[src/rtl/pipeline_frontend_ctrl.sv]
// pipeline_frontend_ctrl
// Front end of the pipeline, on the consumer side of the load-use hazard unit.
// Owns the PC register, the IF/ID pipeline register and the ID/EX control register.
// It holds PC and IF/ID, injects bubbles into ID/EX, and redirects and flushes on a
// taken branch. It also keeps stall/flush statistics and a consecutive-stall watchdog.
// All outputs are registered. There is no handshake: the hazard unit's controls are
// sampled on every rising edge.
module pipeline_frontend_ctrl #(
  parameter logic [31:0] RESET_PC  = 32'h0000_0000,
  parameter int          CTRL_W    = 10,
  parameter int          CNT_W     = 16,
  parameter int          MAX_STALL = 8
) (
  input  logic              clk,
  input  logic              rst,
  input  logic              PCWrite,
  input  logic              IF_ID_Write,
  input  logic              Control_Unit_Sel,
  input  logic              branch_taken,
  input  logic [31:0]       branch_target,
  input  logic [31:0]       instr_in,
  input  logic [CTRL_W-1:0] id_ctrl_in,
  output logic [31:0]       pc_out,
  output logic [31:0]       if_id_instr,
  output logic [31:0]       if_id_pc4,
  output logic              if_id_valid,
  output logic [CTRL_W-1:0] id_ex_ctrl,
  output logic [1:0]        fe_state,
  output logic [CNT_W-1:0]  stall_count,
  output logic [CNT_W-1:0]  flush_count,
  output logic              stall_timeout
);

  typedef enum logic [1:0] {
    RUN   = 2'd0,
    STALL = 2'd1,
    FLUSH = 2'd2
  } fe_state_t;

  localparam logic [7:0] MAX_STALL_W = 8'(MAX_STALL);

  fe_state_t  state, state_next;
  logic [7:0] consec_stall;
  logic       stall_edge;

  // A stall edge is one where the PC is frozen and no branch overrides it.
  assign stall_edge = !PCWrite && !branch_taken;
  assign fe_state   = state;

  // Front-end state register.
  always_ff @(posedge clk) begin
    if (rst) state <= RUN;
    else     state <= state_next;
  end

  // Next state: a branch always flushes; otherwise PCWrite selects RUN or STALL.
  always_comb begin
    state_next = state;
    if (branch_taken)  state_next = FLUSH;
    else if (PCWrite)  state_next = RUN;
    else               state_next = STALL;
  end

  // PC register: redirect on branch (word aligned), advance or hold otherwise.
  always_ff @(posedge clk) begin
    if (rst)               pc_out <= RESET_PC;
    else if (branch_taken) pc_out <= branch_target & 32'hFFFF_FFFC;
    else if (PCWrite)      pc_out <= pc_out + 32'd4;
  end

  // IF/ID register: flushed to a NOP on branch, loaded or held per IF_ID_Write.
  always_ff @(posedge clk) begin
    if (rst || branch_taken) begin
      if_id_instr <= 32'h0;
      if_id_pc4   <= 32'h0;
      if_id_valid <= 1'b0;
    end else if (IF_ID_Write) begin
      if_id_instr <= instr_in;
      if_id_pc4   <= pc_out + 32'd4;
      if_id_valid <= 1'b1;
    end
  end

  // ID/EX control: a bubble on flush, on hazard select or when ID holds no instruction.
  always_ff @(posedge clk) begin
    if (rst || branch_taken || !Control_Unit_Sel || !if_id_valid)
      id_ex_ctrl <= '0;
    else
      id_ex_ctrl <= id_ctrl_in;
  end

  // Saturating statistics counters.
  always_ff @(posedge clk) begin
    if (rst) begin
      stall_count <= '0;
      flush_count <= '0;
    end else begin
      if (stall_edge && (stall_count != '1))   stall_count <= stall_count + CNT_W'(1);
      if (branch_taken && (flush_count != '1)) flush_count <= flush_count + CNT_W'(1);
    end
  end

  // Watchdog: the run length stops at MAX_STALL, and any further stall edge trips the sticky flag.
  always_ff @(posedge clk) begin
    if (rst) begin
      consec_stall  <= 8'd0;
      stall_timeout <= 1'b0;
    end else if (stall_edge) begin
      if (consec_stall >= MAX_STALL_W) stall_timeout <= 1'b1;
      else                             consec_stall  <= consec_stall + 8'd1;
    end else begin
      consec_stall <= 8'd0;
    end
  end

endmodule

[config.mk]
export PLATFORM = asap7
export DESIGN_NAME = pipeline_frontend_ctrl
export DESIGN_NICKNAME = d
export VERILOG_FILES = /design/src/rtl/pipeline_frontend_ctrl.sv
export SDC_FILE = /design/constraint.sdc
export NUM_CORES = 1
export LEC_CHECK = 0
export BUFFER_PORTS_ARGS = -buffer_cell BUFx3_ASAP7_75t_R
export CORE_MARGIN = 1
export CORE_UTILIZATION = 47
export CORNER = TC
export CTS_CLUSTER_SIZE = 20
export DETAILED_ROUTE_END_ITERATION = 12
export GPL_TIMING_DRIVEN = 0
export PLACE_DENSITY = 0.74
export SYNTH_ARGS = -nofsm -noshare
export SYNTH_HDL_FRONTEND = slang
export SYNTH_SLANG_ARGS = --single-unit
[constraint.sdc]
# times in ps, capacitances in fF
create_clock -name clk -period 360 [get_ports clk]
set_input_delay 72 -clock clk [delete_from_list [all_inputs] [get_ports clk]]
set_output_delay 72 -clock clk [all_outputs]
set_load 0.5 [all_outputs]
==> results of run 1 <==
flip-flops by register name, summed over array words and instances (netlist names):
| signal | flops |
|---|---|
| if_id_valid | 1 |
| fe_state | 2 |
| pc_out | 30 |
| stall_count | 16 |
| stall_timeout | 1 |
| flush_count | 16 |
| if_id_pc4 | 30 |
| id_ex_ctrl | 10 |
| consec_stall | 8 |
| if_id_instr | 32 |
kinds of logic (layout without fill, tap and decap cells):
kind of cell / count (synthesis) / count (layout) / synth area share [%]
AOI/OAI and AO/OA: 175 / 175 / 19.11
xor gates and xnor gates: 32 / 32 / 5.056
buffers and inverters: 202 / 447 / 10.30
DFF: 146 / 146 / 41.82
other: 1 / 4 / 0.04297
and+or+nand+nor: 262 / 262 / 23.68
per-stage QoR:
| step | hold WS (ps) | utilization, % | setup slack (ps) |
|---|---|---|---|
| global placement | 52.79 | 57.77 | 33.93 |
| CTS | 3.895 | 60.62 | 34.58 |
| finish | 5.418 | 60.62 | 31.73 |
| global route | 0.7606 | 60.62 | 26.69 |
| detailed placement | 52.84 | 57.77 | 36.98 |
| floorplan | 50.74 | - | 63.91 |
synthesized netlist by cell type (all sizes together), types with 5 or more instances:
cell / n
XNOR2: 31
NAND2: 52
OA211: 55
AND4: 10
DFFHQN: 146
AND3: 29
AOI21: 7
INV: 150
OA21: 38
NOR2: 38
AND2: 41
BUF: 52
AO22: 5
OR2: 16
OR5: 10
OAI21: 23
OR3: 36
AO21: 29
OR4: 22
AO32: 9
cell type report:
cell class / count / share of cell area (%)
plain buffers: 52 / 3.021
tie cells: 4 / 0.1348
inverters: 150 / 5.054
multi-input cells: 469 / 37.51
flip-flops and latches: 146 / 32.79
clock buffers: 22 / 3.605
repair buffers: 213 / 14.35
clock inverters: 10 / 1.101
well taps: 108 / 2.426
worst min-delay path by stage:
stage,start,to,slack (ps),depth (start not counted)
after global placement,consec_stall[7],consec_stall[7],53,1
after CTS,id_ctrl_in[6],id_ex_ctrl[6],4,2
after floorplan,if_id_pc4[28],if_id_pc4[28],51,1
after global routing,id_ctrl_in[8],id_ex_ctrl[8],0.8,2
final,branch_target[11],pc_out[11],5,2
after detailed placement,if_id_pc4[29],if_id_pc4[29],53,1
worst register-to-register path: cells and delay by family, from the launching register on:
family / cells / stage delay (ps)
DFF: 1 / 69
AOI/OAI and AO/OA: 3 / 81
buffers and inverters: 1 / 40
and+or+nand+nor: 2 / 124
power groups by stage:
stage                     sequential, mW  combinational [mW]  clock, mW
after floorplan                    0.526              0.0808          0
after global placement             0.528               0.135          0
after detailed placement           0.528               0.136          0
after CTS                          0.512               0.137      0.502
after global routing               0.512               0.143      0.517
final                              0.512               0.136      0.500
cells in the final DEF (no fill, tap or decap), drive strengths merged, types with 23 or more instances in the layout:
| master | netlist | routed |
|---|---|---|
| AND2 | 41 | 41 |
| AND3 | 29 | 29 |
| AO21 | 29 | 29 |
| BUF | 52 | 287 |
| DFFHQN | 146 | 146 |
| INV | 150 | 158 |
| NAND2 | 52 | 52 |
| NOR2 | 38 | 38 |
| OA21 | 38 | 38 |
| OA211 | 55 | 55 |
| OAI21 | 23 | 23 |
| OR3 | 36 | 36 |
| XNOR2 | 31 | 31 |
metal layers:
metal  vias to the layer above  global-route usage, %  share of wire [%]
M7                           -                      0                  0
M6                           0                      0                  0
M5                           0                  3.370                4.0
M4                         130                  4.439                 13
M3                         585                  20.59                 46
M2                        4247                  25.03                 38
M1                        3166                      -                  -
==> impl_metrics.json, run 1 <==
{
  "status": "finished clean",
  "fin_skew_ps": 5.553,
  "synth_top_area_share_pct": 41.82,
  "vdd_drop_max_uv": 3605,
  "swShare_pct": 25.04,
  "ys_types": 33,
  "ys_seq_area_share_pct": 41.82,
  "m4WireLength_um": 320,
  "rsz0062_at_grt": "no",
  "cts_max_level": 4,
  "cp_num_buf_inv": 1,
  "postCtsHoldBufs": 0,
  "layout.cells.non_filler": 1174,
  "fill_cells": 1210,
  "leakage_nw": 130.0,
  "num_vias": 8128,
  "cp.depth": 6,
  "drt_first_pass_iters": 4,
  "clock.fmax_mhz": 3046,
  "dp_hpwl_um": 1953,
  "viasPerCell": 6.923,
  "wl_m3_um": 1161,
  "crit_end": "pc_out[21]",
  "core.rowCount": 54,
  "wirelength_um": 2545,
  "place_area_um2": 123.7,
  "fp.dieH_um": 16.72,
  "dieArea_um2": 279.5,
  "synthTopCellsByArea": "DFFHQNx1, INVx1, OA211x2",
  "sequentialPowerShare_pct": 44.6,
  "multiInputGateArea_um2": 48.70,
  "p_clk_share_pct": 43.5,
  "final_nets": 1133,
  "clock_latency_ps": 85,
  "regArea_um2": 42.57,
  "hold_violations": 0,
  "synth_warnings": 1,
  "drtIter0Drc": 183,
  "place.gp.congestion": 0.5773,
  "cell_internal_pwr_mw": 0.8608,
  "crit_required_ps": 431,
  "arrival_ps": 399,
  "wl_m2_um": 962,
  "slew_headroom_pct": 70.99,
  "final_cell_area_um2": 129.8,
  "die-width_um": 16.72,
  "syn_to_final_growth_pct": 27.53,
  "setup_violations": 0,
  "ff2ff_path_depth": 6,
  "port_buffers": 213,
  "cts_made_buffers": 17,
  "synth_seq_cells": 146,
  "cp_max_fo": 10,
  "cts_tree": "built",
  "worstHoldPathType": "in2reg",
  "power_switching_mw": 0.2875,
  "reg2reg_slack_ps": 32,
  "total_power_mw": 1.148,
  "grt_overflow": 0,
  "clock-sinks": 146,
  "gr-usage-all-layers_pct": 10.89,
  "worstMarginPinSlew_ps": 92.83,
  "ctsResizeCount": 0,
  "coreArea_um2": 214.2,
  "crit_slowest_cell": "DFFHQNx1",
  "async_flop_share_pct": 0,
  "drcViolationCount": 0,
  "crit_path_start": "pc_out[5]",
  "crit_chain": "OR5x1 -> BUFx2 -> OR4x1 -> OAI21x1 -> AO221x1 -> OA211x2",
  "power_frac_comb_pct": 11.9,
  "avgSynthCellArea_um2": 0.1244,
  "syn_area_um2": 101.8,
  "p_per_area_nw_per_um2": 8847,
  "post-cts-setup-buffers": 0,
  "start_util_pct": 47.54,
  "path_class": "reg2reg",
  "syn_inst": 818,
  "drt-wirelength-per-cell_um": 2.168,
  "grt_max_degree": 17,
  "grt_pass1_wl_um": 3868,
  "r2r-start": "pc_out[5]",
  "io_pins": 222,
  "max-clock-path-buffers": 2,
  "r2r_end": "pc_out[21]",
  "dp.cells": 1142,
  "crit_family": "simple AND/OR/NAND/NOR gates",
  "slew_violations": 0,
  "cts_root_buf": "BUFx4",
  "worstSetupStartpointType": "register",
  "synth_top_area_cell": "DFFHQNx1",
  "synthFlopType": "DFFHQNx1",
  "grt_pass1_vias": 7531,
  "setup_tns_ps": 0,
  "drv_cap": 0,
  "finalCriticalPeriod_ps": 328.3,
  "final_layout_size_suffix_gt1_share_pct": 45.03,
  "fin_crit_sh_pct": 91.19,
  "crit_path_end_kind": "register",
  "cpPeakStageDelay_ps": 69,
  "clk_pin_slew_ps": 17,
  "ant_nets": 0,
  "diodes": 0
}
(Power assumes the default switching activity.)
==> inputs of run 2 (changes only) <==
--- a/config.mk
+++ b/config.mk
@@ -12,7 +12,8 @@
 export CTS_CLUSTER_SIZE = 20
 export DETAILED_ROUTE_END_ITERATION = 12
 export GPL_TIMING_DRIVEN = 0
-export PLACE_DENSITY = 0.74
+export PLACE_DENSITY = 0.71
+export RECOVER_POWER = 50
 export SYNTH_ARGS = -nofsm -noshare
 export SYNTH_HDL_FRONTEND = slang
 export SYNTH_SLANG_ARGS = --single-unit
==> constraint.sdc (replaced) <==
# times in ps, capacitances in fF
create_clock -name clk -period 320 [get_ports clk]
set_input_delay 64 -clock clk [delete_from_list [all_inputs] [get_ports clk]]
set_output_delay 64 -clock clk [all_outputs]
set_load 0.5 [all_outputs]
==> run 2 against run 1 <==
- critical endpoint is now if_id_pc4[23]
- setup slack lost 28 ps
- sequential power grew 13%
- worst hold slack lost 1.4 ps
- non-clock buffer count grew 20
- via count is essentially flat
- critical path type unchanged
- critical path depth grew 1
==> impl_metrics.json, run 2 (synthesis results as in run 1) <==
{
  "status": "finished clean",
  "crit_family": "simple AND/OR/NAND/NOR gates",
  "clk_pin_slew_ps": 16,
  "m4WireLength_um": 292,
  "grt_pass1_wl_um": 3851,
  "crit_path_end_kind": "register",
  "wl_m3_um": 1159,
  "worstHoldPathType": "in2reg",
  "hold_slack_ps": 3.969,
  "grt_max_degree": 17,
  "drt-wirelength-per-cell_um": 2.132,
  "dp_hpwl_um": 1967,
  "place.gp.congestion": 0.5812,
  "p_per_area_nw_per_um2": 10570,
  "fin_crit_sh_pct": 98.73,
  "worstMarginPinSlew_ps": 89.28,
  "clock.fmax_mhz": 3165,
  "slew_violations": 0,
  "die-width_um": 16.72,
  "finalCriticalPeriod_ps": 315.9,
  "final_core_util_pct": 61.32,
  "diodes": 0,
  "dp.cells": 1142,
  "path_class": "reg2reg",
  "arrival_ps": 394,
  "reg_top3": "if_id_instr: 32 flops, if_id_pc4: 30 flops, pc_out: 30 flops",
  "clock_latency_ps": 86,
  "port_buffers": 213,
  "cp_max_fo": 10,
  "core.rowCount": 54,
  "drv_cap": 0,
  "coreArea_um2": 214.2,
  "setup_tns_ps": 0,
  "setup_violations": 0,
  "largest_register_ffs": 32,
  "cts_tree": "built",
  "final_nets": 1153,
  "cpPeakStageDelay_ps": 52,
  "regMostFlops": "if_id_instr",
  "cts_max_level": 4,
  "vdd_drop_max_uv": 5550,
  "final_layout_size_suffix_gt1_share_pct": 46.18,
  "grt_pass1_vias": 7351,
  "num_vias": 8122,
  "drcViolationCount": 0,
  "cts_made_buffers": 17,
  "clock-sinks": 146,
  "worstSetupStartpointType": "register",
  "leakage_nw": 130.1,
  "drtIter0Drc": 134,
  "layout.cells.non_filler": 1193,
  "dieArea_um2": 279.5,
  "mostFrequentLayoutCells": "BUFx3, INVx1, DFFHQNx1, BUFx2, OA211x2",
  "crit_required_ps": 398,
  "cp_num_buf_inv": 2,
  "fp.dieH_um": 16.72,
  "cts_root_buf": "BUFx4",
  "syn_to_final_growth_pct": 29.00,
  "hold_violations": 0,
  "drt_first_pass_iters": 4,
  "wirelength_um": 2544,
  "crit_slowest_cell": "OR5x1",
  "wl_m2_um": 999,
  "start_util_pct": 47.54,
  "max-clock-path-buffers": 2,
  "fin_skew_ps": 5.930,
  "multiInputGateArea_um2": 48.71,
  "io_pins": 222,
  "ant_nets": 0,
  "final_common_cell": "BUFx3",
  "crit_chain": "BUFx3 -> OR5x1 -> OR3x2 -> BUFx6f -> OR4x1 -> OA211x2 -> OA21x2",
  "regArea_um2": 42.59,
  "slew_headroom_pct": 72.10,
  "gr-usage-all-layers_pct": 10.88,
  "rsz0062_at_grt": "yes",
  "grt_overflow": 0,
  "fill_cells": 1180,
  "viasPerCell": 6.808
}
run 2: cell count changes in the layout (fill, tap and decap cells not counted), moves of 2 or more:
cell    delta
BUFx2     +86
BUFx3     -65
BUFx24     +4
INVx5      -3
BUFx4f     -2
run 2: per-layer routing:
metal	share of wire (%)	global-route usage [%]
M3	46	20.91
M7	0	0
M2	39	25.15
M6	0	0
M5	3.7	3.312
M4	11	3.881
run 2: timing repair:
action / in CTS / in global routing
endpoints found under the setup margin: 2 / 5
setup buffers: 1 / 4
pin swaps: 0 / 1
endpoints found under the hold margin: 15 / 0
gates resized for setup: 1 / 3
hold buffers: 15 / 0
run 2: worst min-delay path, stage by stage:
cell,delay (ps)
BUFx3,14
OAI21x1,13
AOI21x1,9
run 2: power by group:
part	total (mW)	internal, mW	switching [mW]
combinational	0.155	0.0847	0.0701
clock	0.657	0.432	0.226
sequential	0.576	0.561	0.0149
run 2: cell type report:
| class | instances | share of cell area (%) |
|---|---|---|
| buffer | 52 | 3.009 |
| sequential | 146 | 32.43 |
| multi-input combinational | 469 | 37.09 |
| tie | 4 | 0.1332 |
| inverter | 150 | 4.996 |
| clock buffer | 26 | 4.830 |
| clock inverter | 5 | 0.4996 |
| tap | 108 | 2.398 |
| timing repair buffer | 233 | 14.61 |
run 2: path summary, 6_finish.rpt:
kind	start	end	slack, ps	depth (start not counted)
worst max-delay path	pc_out[2]	if_id_pc4[23]	4	7
worst min-delay path	branch_target[22]	pc_out[22]	4	3
worst max register to register	pc_out[2]	if_id_pc4[23]	4	7
worst min register to register	if_id_pc4[29]	if_id_pc4[29]	52	1
run 2: stage by stage:
| step | cell area, µm² | power (mW) | setup WS (ps) |
|---|---|---|---|
| final | 131.3 | 1.388 | 4.060 |
| after global routing | 131.3 | 1.416 | -2.409 |
| after CTS | 131.9 | 1.394 | 2.977 |
| after detailed placement | 123.7 | 0.7467 | -2.725 |
| after global placement | 123.7 | 0.7457 | -5.122 |
| after floorplan | 101.9 | 0.6826 | 23.91 |
==> inputs of run 3 (changes only) <==
--- a/config.mk
+++ b/config.mk
@@ -12,6 +12,7 @@
 export CTS_CLUSTER_SIZE = 20
 export DETAILED_ROUTE_END_ITERATION = 12
 export GPL_TIMING_DRIVEN = 0
+export MAX_ROUTING_LAYER = M5
 export PLACE_DENSITY = 0.71
 export RECOVER_POWER = 50
 export SYNTH_ARGS = -nofsm -noshare
==> run 3 against run 2 <==
- worst hold slack gained 0.55 ps
- register-to-register slack is essentially flat
- clock power is essentially flat
- global-route usage grew 3.3 points
- sequential power is essentially flat
- setup slack lost 0.094 ps
- cell count is the same
- critical path depth is the same
- non-clock buffer count is the same
- count of clock-buffer cells in the layout is the same
- via count shrank 0.90%
- critical path type unchanged
==> impl_metrics.json, run 3 (synthesis results as in run 1) <==
{
  "slew_violations": 0,
  "syn_to_final_growth_pct": 29.00,
  "crit_path_end_kind": "register",
  "regArea_um2": 42.59,
  "crit_family": "simple AND/OR/NAND/NOR gates",
  "cts_root_buf": "BUFx4",
  "dp.cells": 1142,
  "grt_pass1_vias": 7339,
  "start_util_pct": 47.54,
  "port_buffers": 213,
  "worstHoldPathType": "in2reg",
  "fill_cells": 1177,
  "place_area_um2": 123.7,
  "drt-wirelength-per-cell_um": 2.131,
  "core.rowCount": 54,
  "clock_latency_ps": 85,
  "io_pins": 222,
  "grt_pass1_wl_um": 3850,
  "cp.depth": 7,
  "finalCriticalPeriod_ps": 316.0,
  "status": "finished clean",
  "final_core_util_pct": 61.32,
  "fp.dieH_um": 16.72,
  "crit_slowest_cell": "OR5x1",
  "total_power_mw": 1.388,
  "diodes": 0,
  "p_per_area_nw_per_um2": 10570,
  "hold_depth": 3,
  "fin_skew_ps": 5.424,
  "wl_m3_um": 1146,
  "grt_overflow": 0,
  "hold_slack_ps": 4.515,
  "crit_required_ps": 398,
  "slew_headroom_pct": 71.46,
  "cp_num_buf_inv": 2,
  "vdd_drop_max_uv": 5552,
  "layout.cells.non_filler": 1193,
  "drcViolationCount": 0,
  "viasPerCell": 6.747,
  "arrival_ps": 394,
  "clock-sinks": 146,
  "num_vias": 8049,
  "place.gp.congestion": 0.6150,
  "wl_m2_um": 1039,
  "rsz0062_at_grt": "yes",
  "cp_max_fo": 10,
  "setup_violations": 0,
  "cts_max_level": 4,
  "dp_hpwl_um": 1967,
  "drv_cap": 0,
  "cts_made_buffers": 17,
  "clk_pin_slew_ps": 16,
  "path_class": "reg2reg",
  "leakage_nw": 130.1,
  "cpPeakStageDelay_ps": 51,
  "grt_max_degree": 17,
  "drtIter0Drc": 164,
  "final_common_cell": "BUFx3",
  "worstMarginPinSlew_ps": 91.34,
  "coreArea_um2": 214.2,
  "regMostFlops": "if_id_instr",
  "m4WireLength_um": 250,
  "die-width_um": 16.72,
  "multiInputGateArea_um2": 48.71,
  "wirelength_um": 2542,
  "dieArea_um2": 279.5,
  "setup_tns_ps": 0,
  "final_layout_size_suffix_gt1_share_pct": 46.18,
  "hold_violations": 0,
  "gr-usage-all-layers_pct": 14.16,
  "pre_cts_ws_ps": -2.764,
  "drt_first_pass_iters": 4,
  "worstSetupStartpointType": "register",
  "clock.fmax_mhz": 3164,
  "final_nets": 1153,
  "ant_nets": 0,
  "fin_crit_sh_pct": 98.76,
  "final_cell_area_um2": 131.3,
  "cts_tree": "built",
  "crit_chain": "BUFx3 -> OR5x1 -> OR3x2 -> BUFx6f -> OR4x1 -> OA211x2 -> OA21x2",
  "max-clock-path-buffers": 2,
  "mostFrequentLayoutCells": "BUFx3, INVx1, DFFHQNx1, BUFx2, OA211x2",
  "fin_ws_ps": 3.966,
  "ff2ff_path_depth": 7,
  "largest_register_ffs": 32,
  "reg_top3": "if_id_instr: 32 flops, if_id_pc4: 30 flops, pc_out: 30 flops"
}
run 3: final timing paths:
check	from	to	slack, ps
max reg2reg	pc_out[2]	if_id_pc4[23]	4
min	branch_target[22]	pc_out[22]	5
max	pc_out[2]	if_id_pc4[23]	4
min reg2reg	if_id_pc4[29]	if_id_pc4[29]	53
run 3: cell type report:
class	count	area share [%]
Tap cell	108	2.398
Timing Repair Buffer	233	14.61
Clock inverter	5	0.4996
Multi-Input combinational cell	469	37.09
Buffer	52	3.009
Clock buffer	26	4.830
Sequential cell	146	32.43
Inverter	150	4.996
Tie cell	4	0.1332
run 3: routing by layer:
| layer | share of wire (%) | track usage [%] |
|---|---|---|
| M7 | 0 | - |
| M6 | 0 | - |
| M5 | 4.2 | 3.558 |
| M4 | 9.8 | 3.518 |
| M3 | 45 | 20.66 |
| M2 | 41 | 25.61 |
run 3: power breakdown:
part	internal (mW)	leakage, nW	total, mW	switching (mW)
Sequential	0.561	32.5	0.576	0.0149
Combinational	0.0847	87.4	0.155	0.0702
Clock	0.432	10.3	0.657	0.225
Total	1.08	130	1.39	0.310
run 3: timing repair:
item | CTS | global route
pin swaps | 0 | 1
hold buffers | 15 | 0
gates resized for setup | 1 | 3
endpoints found under the setup margin | 2 | 5
setup buffers | 1 | 4
hold endpoints to repair | 15 | 0
run 3: tightest hold or removal path, delay by kind of cell:
family / cells / cell delay (ps)
AO/OA/AOI/OAI: 2 / 22
buffers and inverters: 1 / 14
